$ cat src/rtl/fios_operand_server.sv
// fios_operand_server: responder side of the FIOS Montgomery multiplier's
// fetch/push handshake. Buffers host-loaded operands a, b and p, serves them
// to the multiplier on request, captures result words and streams them back
// to the host over a valid/ready interface.
module fios_operand_server #(
    parameter int s     = 8,
    parameter int PE_NB = 8
) (
    input  logic                  clock_i,
    input  logic                  reset_i,
    input  logic                  load_valid_i,
    input  logic [1:0]            load_sel_i,
    input  logic [16:0]           load_data_i,
    output logic                  load_ready_o,
    input  logic                  start_i,
    output logic                  start_o,
    input  logic                  a_shift_i,
    input  logic                  b_fetch_i,
    input  logic                  p_fetch_i,
    input  logic                  RES_push_i,
    input  logic                  done_i,
    input  logic [16:0]           RES_i,
    output logic [PE_NB*17-1:0]   a_o,
    output logic [16:0]           b_o,
    output logic [16:0]           p_o,
    output logic                  res_valid_o,
    output logic [16:0]           res_data_o,
    input  logic                  res_ready_i,
    output logic                  busy_o,
    output logic                  err_o
);

    // Counter width holds 0..s, pointer width holds 0..s-1, the a window base
    // can reach the first multiple of PE_NB at or above s.
    localparam int CW      = $clog2(s + 1);
    localparam int PW      = (s > 1) ? $clog2(s) : 1;
    localparam int AW      = $clog2(s + PE_NB);
    localparam int A_MAX_I = ((s + PE_NB - 1) / PE_NB) * PE_NB;

    localparam logic [CW-1:0] S_C    = CW'(s);
    localparam logic [PW-1:0] LAST_P = PW'(s - 1);
    localparam logic [AW-1:0] A_MAX  = AW'(A_MAX_I);
    localparam logic [AW-1:0] A_STEP = AW'(PE_NB);
    localparam logic [AW:0]   S_A    = (AW + 1)'(s);

    typedef enum logic [1:0] {
        ST_IDLE  = 2'd0,
        ST_RUN   = 2'd1,
        ST_DRAIN = 2'd2
    } state_t;

    state_t          state_q, state_d;
    logic [CW-1:0]   la_q, la_d, lb_q, lb_d, lp_q, lp_d;
    logic [AW-1:0]   a_base_q, a_base_d;
    logic [PW-1:0]   b_ptr_q, b_ptr_d, p_ptr_q, p_ptr_d;
    logic [CW-1:0]   res_wr_q, res_wr_d, res_rd_q, res_rd_d;
    logic            err_q, err_d;
    logic            start_q, start_d;
    logic            res_valid_q, res_valid_d;
    logic            a_we_s, b_we_s, p_we_s, res_we_s;
    logic            operands_full_s;

    logic [16:0]     a_mem_q   [s];
    logic [16:0]     b_mem_q   [s];
    logic [16:0]     p_mem_q   [s];
    logic [16:0]     res_mem_q [s];

    assign operands_full_s = (la_q == S_C) && (lb_q == S_C) && (lp_q == S_C);

    // Next-state, pointer, counter and write-enable decode
    always_comb begin
        state_d     = state_q;
        la_d        = la_q;
        lb_d        = lb_q;
        lp_d        = lp_q;
        a_base_d    = a_base_q;
        b_ptr_d     = b_ptr_q;
        p_ptr_d     = p_ptr_q;
        res_wr_d    = res_wr_q;
        res_rd_d    = res_rd_q;
        err_d       = err_q;
        start_d     = 1'b0;
        res_valid_d = 1'b0;
        a_we_s      = 1'b0;
        b_we_s      = 1'b0;
        p_we_s      = 1'b0;
        res_we_s    = 1'b0;
        case (state_q)
            ST_IDLE: begin
                if (start_i && operands_full_s) begin
                    state_d  = ST_RUN;
                    start_d  = 1'b1;
                    err_d    = 1'b0;
                    la_d     = {CW{1'b0}};
                    lb_d     = {CW{1'b0}};
                    lp_d     = {CW{1'b0}};
                    a_base_d = {AW{1'b0}};
                    b_ptr_d  = {PW{1'b0}};
                    p_ptr_d  = {PW{1'b0}};
                    res_wr_d = {CW{1'b0}};
                    res_rd_d = {CW{1'b0}};
                end else if (load_valid_i) begin
                    // Words beyond s per operand, and sel 3, fall on the floor.
                    case (load_sel_i)
                        2'd0: begin
                            if (la_q != S_C) begin
                                a_we_s = 1'b1;
                                la_d   = la_q + CW'(1);
                            end else begin
                                la_d   = la_q;
                            end
                        end
                        2'd1: begin
                            if (lb_q != S_C) begin
                                b_we_s = 1'b1;
                                lb_d   = lb_q + CW'(1);
                            end else begin
                                lb_d   = lb_q;
                            end
                        end
                        2'd2: begin
                            if (lp_q != S_C) begin
                                p_we_s = 1'b1;
                                lp_d   = lp_q + CW'(1);
                            end else begin
                                lp_d   = lp_q;
                            end
                        end
                        default: begin
                            la_d = la_q;
                        end
                    endcase
                end else begin
                    state_d = ST_IDLE;
                end
            end
            ST_RUN: begin
                // The a window base sticks once it covers the whole operand.
                if (a_shift_i && (a_base_q != A_MAX)) begin
                    a_base_d = a_base_q + A_STEP;
                end else begin
                    a_base_d = a_base_q;
                end
                if (b_fetch_i) begin
                    b_ptr_d = (b_ptr_q == LAST_P) ? {PW{1'b0}} : b_ptr_q + PW'(1);
                end else begin
                    b_ptr_d = b_ptr_q;
                end
                if (p_fetch_i) begin
                    p_ptr_d = (p_ptr_q == LAST_P) ? {PW{1'b0}} : p_ptr_q + PW'(1);
                end else begin
                    p_ptr_d = p_ptr_q;
                end
                if (RES_push_i) begin
                    if (res_wr_q != S_C) begin
                        res_we_s = 1'b1;
                        res_wr_d = res_wr_q + CW'(1);
                    end else begin
                        err_d    = 1'b1;
                    end
                end else begin
                    res_wr_d = res_wr_q;
                end
                if (done_i) begin
                    state_d = ST_DRAIN;
                end else begin
                    state_d = ST_RUN;
                end
            end
            ST_DRAIN: begin
                if (res_valid_q && res_ready_i) begin
                    res_rd_d = res_rd_q + CW'(1);
                    if (res_rd_d == res_wr_q) begin
                        state_d = ST_IDLE;
                    end else begin
                        state_d = ST_DRAIN;
                    end
                end else if (res_wr_q == {CW{1'b0}}) begin
                    state_d = ST_IDLE;
                end else begin
                    state_d = ST_DRAIN;
                end
            end
            default: begin
                state_d = ST_IDLE;
            end
        endcase
        // Valid is registered, so it first appears one cycle after DRAIN entry.
        res_valid_d = (state_q == ST_DRAIN) && (state_d == ST_DRAIN) &&
                      (res_rd_d < res_wr_d);
    end

    // State, pointer, flag and memory registers with synchronous reset
    always_ff @(posedge clock_i) begin
        if (reset_i) begin
            state_q     <= ST_IDLE;
            la_q        <= {CW{1'b0}};
            lb_q        <= {CW{1'b0}};
            lp_q        <= {CW{1'b0}};
            a_base_q    <= {AW{1'b0}};
            b_ptr_q     <= {PW{1'b0}};
            p_ptr_q     <= {PW{1'b0}};
            res_wr_q    <= {CW{1'b0}};
            res_rd_q    <= {CW{1'b0}};
            err_q       <= 1'b0;
            start_q     <= 1'b0;
            res_valid_q <= 1'b0;
            for (int i = 0; i < s; i++) begin
                a_mem_q[i]   <= 17'd0;
                b_mem_q[i]   <= 17'd0;
                p_mem_q[i]   <= 17'd0;
                res_mem_q[i] <= 17'd0;
            end
        end else begin
            state_q     <= state_d;
            la_q        <= la_d;
            lb_q        <= lb_d;
            lp_q        <= lp_d;
            a_base_q    <= a_base_d;
            b_ptr_q     <= b_ptr_d;
            p_ptr_q     <= p_ptr_d;
            res_wr_q    <= res_wr_d;
            res_rd_q    <= res_rd_d;
            err_q       <= err_d;
            start_q     <= start_d;
            res_valid_q <= res_valid_d;
            if (a_we_s) begin
                a_mem_q[la_q[PW-1:0]] <= load_data_i;
            end
            if (b_we_s) begin
                b_mem_q[lb_q[PW-1:0]] <= load_data_i;
            end
            if (p_we_s) begin
                p_mem_q[lp_q[PW-1:0]] <= load_data_i;
            end
            if (res_we_s) begin
                res_mem_q[res_wr_q[PW-1:0]] <= RES_i;
            end
        end
    end

    // a window: words past the end of the operand read as zero
    always_comb begin
        logic [AW:0] idx;
        a_o = {(PE_NB * 17){1'b0}};
        for (int j = 0; j < PE_NB; j++) begin
            idx = {1'b0, a_base_q} + (AW + 1)'(j);
            if (idx < S_A) begin
                a_o[17*j +: 17] = a_mem_q[idx[PW-1:0]];
            end else begin
                a_o[17*j +: 17] = 17'd0;
            end
        end
    end

    assign b_o          = b_mem_q[b_ptr_q];
    assign p_o          = p_mem_q[p_ptr_q];
    assign res_data_o   = (res_rd_q < S_C) ? res_mem_q[res_rd_q[PW-1:0]] : 17'd0;
    assign res_valid_o  = res_valid_q;
    assign start_o      = start_q;
    assign err_o        = err_q;
    assign load_ready_o = (state_q == ST_IDLE);
    assign busy_o       = (state_q != ST_IDLE);

endmodule
$ cat config.mk
export PLATFORM = ihp-sg13g2
export DESIGN_NAME = fios_operand_server
export DESIGN_NICKNAME = d
export VERILOG_FILES = /design/src/rtl/fios_operand_server.sv
export SDC_FILE = /design/constraint.sdc
export NUM_CORES = 1
export LEC_CHECK = 0
export BUFFER_PORTS_ARGS = -buffer_cell sg13g2_buf_4
export CAP_MARGIN = 20
export CELL_PAD_IN_SITES_DETAIL_PLACEMENT = 1
export CELL_PAD_IN_SITES_GLOBAL_PLACEMENT = 1
export CORE_ASPECT_RATIO = 1.5
export CORE_UTILIZATION = 50
export CTS_CLUSTER_DIAMETER = 200
export CTS_CLUSTER_SIZE = 8
export DETAILED_ROUTE_END_ITERATION = 10
export PLACE_DENSITY = 0.87
export SLEW_MARGIN = 15
export SYNTH_ARGS = -nofsm -noshare
export SYNTH_HDL_FRONTEND = slang
export SYNTH_SLANG_ARGS = --single-unit
$ cat constraint.sdc
create_clock -name clock_i -period 1.55 [get_ports clock_i]
set_clock_uncertainty 0.15 [all_clocks]
set_input_delay 0.2325 -clock clock_i [delete_from_list [all_inputs] [get_ports clock_i]]
set_output_delay 0.2325 -clock clock_i [all_outputs]
set_load 0.02 [all_outputs]
==> results of run 1 <==
-- cell families (layout without fill, tap and decap cells) --
logic type	after synthesis	count (layout)	share of synthesized area [%]
multiplexers	480	480	21.2
XOR/XNOR	15	15	0.352
AND/OR/NAND/NOR	1290	1290	16.5
other	1	588	0.0117
AO/OA/AOI/OAI	503	503	7.59
flip-flops	588	588	46.5
buffers and inverters	533	1192	7.88
-- cell usage in the layout (no fill, tap or decap), drive strengths merged, types with 30 or more instances in the layout --
master	instances
a22oi	35
buf	1100
nand2	804
o21ai	293
nand2b	40
inv	53
a21oi	171
tiehi	588
nor2b	219
dfrbpq	588
dlygate4sd3	38
nor2	123
mux4	221
mux2	259
nor3	30
-- state kept, by name, indices dropped and copies added (netlist names), named ones only --
signal and count:
a_mem_q 136, b_mem_q 136, p_mem_q 136, res_mem_q 136
a_base_q 4, la_q 4, lb_q 4, lp_q 4
res_rd_q 4, res_wr_q 4, b_ptr_q 3, p_ptr_q 3
state_q 2, err_o 1, res_valid_o 1, start_o 1
-- worst max-delay path, delay by kind of cell (launching register included) --
kind / cells / cell delay (ns)
AOI/OAI and AO/OA: 1 / 0.13
buffers and inverters: 4 / 0.44
DFF: 1 / 0.24
and+or+nand+nor: 3 / 0.40
-- layer usage --
layer / wire length (um) / up-vias
Metal1: - / 14128
Metal2: 122000 / 18726
Metal3: 84300 / 3919
Metal4: 47400 / 65
Metal5: 281 / -
-- path summary, 6_finish.rpt --
path	end	cells after the start	slack (ns)
max	a_o[63]	8	-0.39
min	res_rd_q[3]	3	0.13
max reg2reg	a_mem_q[2][5]	10	-0.34
min reg2reg	res_mem_q[1][8]	2	0.14
-- stage by stage --
stage,instances,setup TNS [ns],hold slack (ns),setup WS (ns)
after floorplan,3997,0,0.122,0.0692
after global routing,4656,-159.14,0.0203,-0.558
after CTS,4570,-54.34,0.0268,-0.276
final,4656,-89.81,0.127,-0.394
after global placement,4356,-21.54,0.131,-0.142
after detailed placement,4362,-40.73,0.136,-0.304
-- timing repair --
action,in CTS,in global routing
hold buffers,39,0
gates resized for setup,573,287
pin swaps,113,120
setup buffers,74,92
endpoints found under the setup margin,557,726
hold endpoints to repair,208,0
-- where the power goes --
| part | internal, mW | switching, mW |
|---|---|---|
| clock network | 9.11 | 5.45 |
| logic | 0.401 | 0.945 |
| registers | 20.6 | 0.0488 |
| total | 30.1 | 6.44 |
-- Yosys cell counts, drive strengths merged (6+ instances only) --
cell type	number
nand2b	40
nor3	30
nor2	123
and3	9
nor4	7
nand2	804
nand3b	6
a21oi	171
nand3	16
buf	481
mux4	221
a22oi	35
nor2b	219
or2	7
dfrbpq	588
xnor2	10
and2	14
o21ai	293
nand4	14
mux2	259
inv	52
-- area by class of cell --
cell class / count / area share (%)
clock buffers: 97 / 5.18
clock inverters: 1 / 0.0128
inverters: 52 / 0.398
multi-input cells: 2288 / 34.9
flip-flops and latches: 588 / 34.0
tie cells: 588 / 5.03
repair buffers: 1042 / 20.5
==> results.cfg, run 1 <==
[status]
status = finished with violations
violations = fanout limit, setup timing

[logic_synthesis]
synth_area_per_cell_um2 = 18.2
yosys_warnings = 1
synth_top_area_share_pct = 46.5
ys_top_cells_by_area = dfrbpq_1, mux4_1, nand2_1
ys_ff_latch = 588
dominantRegCellSynth = dfrbpq_1
syn_inst = 3410
yosys.cell_types.count = 38
synth_top_cell_by_area = dfrbpq_1
synthesis.area_um2 = 61900
ys_seq_area_share_pct = 46.5

[cells_and_area]
final_util_pct = 69.2
final_cell_area_um2 = 84900
final-seq-area_um2 = 28800
fillers = 6928
area_growth_pct = 37.0
nets = 4697
diodes = 0
multi_input_area_um2 = 29700
drive_gt1_share_pct = 25.0

[cts]
clkTransAtPathRegs_ns = 0.03
cts_tree = built
cts_max_level = 4
clock_path_buffers = 3
cts.sinks = 588
clock_latency_ns = 0.35
numCtsBuffers = 91
cts-root-buf = buf_16

[run]
max-cap-violations = 0

[place]
placed_area_um2 = 72500
gp_congestion = 0.486
port_buffers = 237
dp_hpwl_mm = 116

[floorplan]
ios = 238
die_y_um = 466
die_w_um = 322
die_area_um2 = 150000
core_um2 = 123000
start_util_pct = 50.5
rows = 113
tap_cells = 0

[pwr]
p_leak_nw = 2610
worst_ir_drop_vdd_uv = 13400
finalPower_mw = 36.6
power.density_nw_per_um2 = 431

[worst_setup_path]
cp_slowest_cell = dfrbpq_2
critPathMaxFanout = 8
crit_chain = buf_2 > nand2b_1 > buf_1 > and2_2 > buf_16 > nand2_1 > a21oi_2 > buf_8
end_kind = output pin
startpoint_type = flop
r2r_start = state_q[1]
worstPathArrival_ns = 1.56
required_ns = 1.17
max_stage_delay_ns = 0.24
path_class = reg2out
crit_start = a_base_q[2]

[detailed_routing]
detail_route.wl_per_cell_um = 54.6
drt_pass1_iterations = 6
drc = 0
drt_iter0_drc = 4598
avgViaCountPerCell = 7.91
wirelength_mm = 254
antenna_left = 0
via_count = 36838

[sta]
setup_viol = 686
worstMarginPinSlew_ns = 0.324
finalHoldViolations = 0
fmax_mhz = 515
drv_fanout = 1
drv_slew = 0
rsz0062_at_grt = true
setup_ws_ns = -0.394
slew_headroom_pct = 87.1
period_minus_slack_ns = 1.94
post-route-period-util_pct = 125

[global_routing]
grt_use_metal3_pct = 21.7
globalRoutemetal2Util_pct = 50.9
grt_pass1_wl_mm = 309
busiest_layer = Metal2
track_usage_pct = 18.5
grtUsagemetal4_pct = 4.55
grt-ovfl-total = 0
grt_max_degree = 17
antenna_found_initial = 0
first_global_vias = 33056

[min_path]
hp-class = in2reg
hp-start = reset_i
(Power assumes the default switching activity.)
==> run 2: changes to the inputs <==
ABC_CLOCK_PERIOD_IN_PS = 1550   (was not set)
REMOVE_ABC_BUFFERS = 1   (was not set)
==> results.cfg, run 2 (synthesis gave the netlist of run 1 again) <==
[place]
dp_cells = 4351
dp_hpwl_mm = 115
gp_congestion = 0.495
port_buffers = 237

[cells_and_area]
final_common_cell = tiehi
final-seq-area_um2 = 28800
final_cells = 4733
layout_common_cells = tiehi, dfrbpq_1, nand2_1
multi_input_area_um2 = 30400
fillers = 6747
diodes = 0
area_growth_pct = 41.5
nets = 4774
drive_gt1_share_pct = 29.7

[global_routing]
antenna_found_initial = 0
track_usage_pct = 17.8
grt_pass1_wl_mm = 299
grt_max_degree = 17
first_global_vias = 32979
grt-ovfl-total = 0

[cts]
cts_max_level = 4
cts.sinks = 588
clock_path_buffers = 3
numCtsBuffers = 91
cts-root-buf = buf_16
clock_latency_ns = 0.34
clkTransAtPathRegs_ns = 0.03
cts_tree = built

[detailed_routing]
avgViaCountPerCell = 7.66
dr_wl_metal4_mm = 38.3
drc = 0
via_count = 36277
drt_iter0_drc = 4147
wl_metal2_mm = 123
detail_route.wl_per_cell_um = 51.8
dr_wl_metal3_mm = 83.1
drt_pass1_iterations = 5
antenna_left = 0
wirelength_mm = 245

[pwr]
power.density_nw_per_um2 = 417
finalPower_mw = 36.6
intPower_mw = 30.2
switching_share_pct = 17.5
p_comb_share_pct = 3.8
pwr-share-clk_pct = 39.7
p_leak_nw = 2470
p_switching_mw = 6.40
worst_ir_drop_vdd_uv = 17700
pwr-share-seq_pct = 56.5

[floorplan]
core_um2 = 123000
die_w_um = 322
ios = 238
rows = 113
die_y_um = 466
start_util_pct = 50.5
tap_cells = 0
die_area_um2 = 150000

[sta]
drv_slew = 0
fmax_mhz = 477
drv_fanout = 1
whs_ns = 0.117
slew_headroom_pct = 84.3
period_minus_slack_ns = 2.10
post-route-period-util_pct = 135
worstMarginPinSlew_ns = 0.394
rsz0062_at_grt = true
setup_viol = 677
setup_ws_ns = -0.548
finalHoldViolations = 0

[worst_setup_path]
r2r_end = a_mem_q[0][6]
crit_start = a_base_q[0]
critPathMaxFanout = 7
required_ns = 1.17
r2r_start = state_q[1]
reg2reg_setup_slack_ns = -0.36
worstPathArrival_ns = 1.72
r2r_cells = 10
startpoint_type = flop
end_kind = output pin
endpoint = a_o[40]
path_class = reg2out

[status]
violations = fanout limit, setup timing
status = finished with violations

[min_path]
hp-start = RES_push_i
hp-class = in2reg

[run]
max-cap-violations = 0
[run 2: layout make-up]
cell class | count | share of cell area (%)
clock inverters | 1 | 0.0124
multi-input cells | 2288 | 34.7
tie cells | 588 | 4.87
repair buffers | 1119 | 22.1
clock buffers | 97 | 5.02
flip-flops and latches | 588 | 32.9
inverters | 52 | 0.377
[run 2: power by group through the flow]
stage / combinational [mW] / sequential [mW] / clock [mW]
6_report: 1.40 / 20.7 / 14.5
5_1_grt: 1.47 / 20.7 / 14.9
4_1_cts: 1.10 / 20.7 / 14.0
3_5_place_dp: 0.965 / 20.8 / 0
3_3_place_gp: 0.950 / 20.8 / 0
2_1_floorplan: 0.348 / 20.8 / 0
[run 2: routing by layer]
metal   global-route usage [%]  vias to the layer above  part of all wire [%]
Metal1                       -                    14299                     -
Metal2                    49.4                    18474                    50
Metal4                    4.10                       47                    16
Metal5                       0                        -                  0.14
Metal3                    20.7                     3457                    34
[run 2: what timing repair did]
item,in CTS,in global routing
setup buffers,95,180
hold buffers,39,0
endpoints found under the hold margin,196,0
gates resized for setup,621,604
pin swaps,113,157
endpoints found under the setup margin,421,571
[run 2: worst min-delay path by stage]
stage,slack (ns),depth (start not counted),endpoint
finish,0.12,4,err_o
floorplan,0.12,2,b_mem_q[7][0]
global placement,0.13,2,b_mem_q[1][6]
detailed placement,0.14,2,res_mem_q[5][11]
global route,0.1,4,err_o
CTS,0.02,4,err_o
[run 2: critical path: stages (launching register included)]
cell and delay [ns]:
dfrbpq_2 0.24, buf_1 0.11, buf_8 0.09, mux4_1 0.24
a22oi_1 0.32, nor2_2 0.24, buf_8 0.13
[run 2: stage by stage]
step | utilization [%] | instance area, um2 | setup WS [ns] | TNS [ns]
floorplan | - | 61600 | -3.40 | -1211.60
global placement | 58.9 | 72200 | -0.0942 | -4.18
detailed placement | 58.9 | 72200 | -0.150 | -17.21
CTS | 67.3 | 82500 | -0.283 | -35.92
global route | 71.5 | 87700 | -0.683 | -155.26
finish | 71.5 | 87700 | -0.548 | -105.15
==> run 3: changes to the inputs <==
MAX_ROUTING_LAYER = Metal4   (was not set)
==> results.cfg, run 3 (synthesis gave the netlist of run 1 again) <==
[floorplan]
die_y_um = 466
start_util_pct = 50.5
core_um2 = 123000
rows = 113
die_w_um = 322
ios = 238
tap_cells = 0
die_area_um2 = 150000

[min_path]
whs_endpoint = err_o
hp-start = RES_push_i
hp-class = in2reg
min_path_cells = 4

[cells_and_area]
final_cells = 4754
layout_common_cells = tiehi, dfrbpq_1, nand2_1
fillers = 6755
nets = 4795
diodes = 0
area_growth_pct = 42.3
drive_gt1_share_pct = 30.1
final_common_cell = tiehi
final-seq-area_um2 = 28800
multi_input_area_um2 = 30400

[pwr]
finalPower_mw = 36.6
p_leak_nw = 2450
worst_ir_drop_vdd_uv = 12800
power.density_nw_per_um2 = 415

[detailed_routing]
detail_route.wl_per_cell_um = 52.1
drt_pass1_iterations = 5
via_count = 36878
antenna_left = 0
avgViaCountPerCell = 7.76
wirelength_mm = 248
drc = 0
drt_iter0_drc = 4592

[cts]
clock_path_buffers = 3
clock_latency_ns = 0.35
clkTransAtPathRegs_ns = 0.03
cts_max_level = 4
cts_tree = built
numCtsBuffers = 91
cts.sinks = 588
cts-root-buf = buf_16

[worst_setup_path]
r2r_cells = 17
max_stage_delay_ns = 0.22
reg2reg_setup_slack_ns = -0.31
cp_common_cell = buf_8
end_kind = output pin
worstPathArrival_ns = 1.53
cp_slowest_cell = dfrbpq_2
required_ns = 1.17
critPathMaxFanout = 8
cp_num_buf_inv = 5
critPathTopFamily = buffers and inverters
path_class = reg2out
r2r_start = a_base_q[2]
r2r_end = a_base_q[3]
crit_chain = buf_8 > or2_2 > buf_2 > nand2b_2 > buf_8 > buf_1 > nor2_2 > buf_8
startpoint_type = flop

[status]
violations = fanout limit, setup timing
status = finished with violations

[global_routing]
grt-ovfl-total = 0
first_global_vias = 33074
antenna_found_initial = 0
track_usage_pct = 24.5
grt_max_degree = 17
grt_pass1_wl_mm = 301

[run]
max-cap-violations = 0

[place]
port_buffers = 237
dp_cells = 4351
gp_congestion = 0.616
dp_hpwl_mm = 115

[sta]
slew_headroom_pct = 85.0
period_minus_slack_ns = 1.92
setup_ws_ns = -0.366
fmax_mhz = 522
post-route-period-util_pct = 124
rsz0062_at_grt = true
finalHoldViolations = 0
drv_slew = 0
setup_viol = 642
drv_fanout = 1
worstMarginPinSlew_ns = 0.377
run 3: cell count changes in the layout (fill, tap and decap cells not counted), sizes merged:
| cell | before | now |
|---|---|---|
| buf | 1177 | 1198 |
run 3: what timing repair did:
item	4_1_cts	5_1_grt
endpoints found under the hold margin	196	0
setup endpoints to repair	421	578
gates resized for setup	621	647
hold buffers	39	0
pin swaps	113	165
gates cloned	0	0
setup buffers	95	188
run 3: routing by layer:
layer / wire [um] / GRT usage [%]
Metal2: 125000 / 48.9
Metal5: 0 / -
Metal4: 37700 / 4.60
Metal3: 85200 / 20.8
run 3: metrics by stage:
stage | cell area (um2) | setup TNS [ns] | hold WS [ns] | util (%) | worst slack (ns)
2_1_floorplan | 61600 | -1211.60 | 0.121 | - | -3.40
3_3_place_gp | 72200 | -4.18 | 0.131 | 58.9 | -0.0942
3_5_place_dp | 72200 | -17.21 | 0.136 | 58.9 | -0.150
4_1_cts | 82500 | -35.92 | 0.0232 | 67.3 | -0.283
5_1_grt | 88100 | -136.29 | 0.0892 | 71.9 | -0.550
6_report | 88100 | -99.23 | 0.0874 | 71.9 | -0.366
run 3: final cells by class:
type                            instances  area share, %
Clock buffer                           97           4.99
Clock inverter                          1         0.0124
Inverter                               52          0.377
Multi-Input combinational cell       2288           34.5
Sequential cell                       588           32.7
Tie cell                              588           4.84
Timing Repair Buffer                 1140           22.5
run 3: power breakdown:
group / total, mW / internal (mW) / switching [mW]
Clock: 14.5 / 9.11 / 5.39
Sequential: 20.7 / 20.6 / 0.0430
Combinational: 1.41 / 0.434 / 0.976
Total: 36.6 / 30.2 / 6.41
run 3: how the worst max path moves through the flow:
stage	cells past startpoint	startpoint	slack, ns	to
after CTS	7	a_base_q[0]	-0.28	a_o[31]
after floorplan	5	reset_i	-3.40	res_mem_q[4][16]
after global routing	8	a_base_q[2]	-0.55	a_o[85]
after global placement	10	load_valid_i	-0.09	a_mem_q[2][0]
after detailed placement	10	load_valid_i	-0.15	a_mem_q[2][13]
final	8	a_base_q[2]	-0.37	a_o[85]
run 3: worst reg2reg max path, delay by kind of cell (launching register included):
family	cells	stage delay [ns]
AND/OR/NAND/NOR	3	0.31
buffers and inverters	13	0.93
AO/OA/AOI/OAI	1	0.11
flip-flops	1	0.22
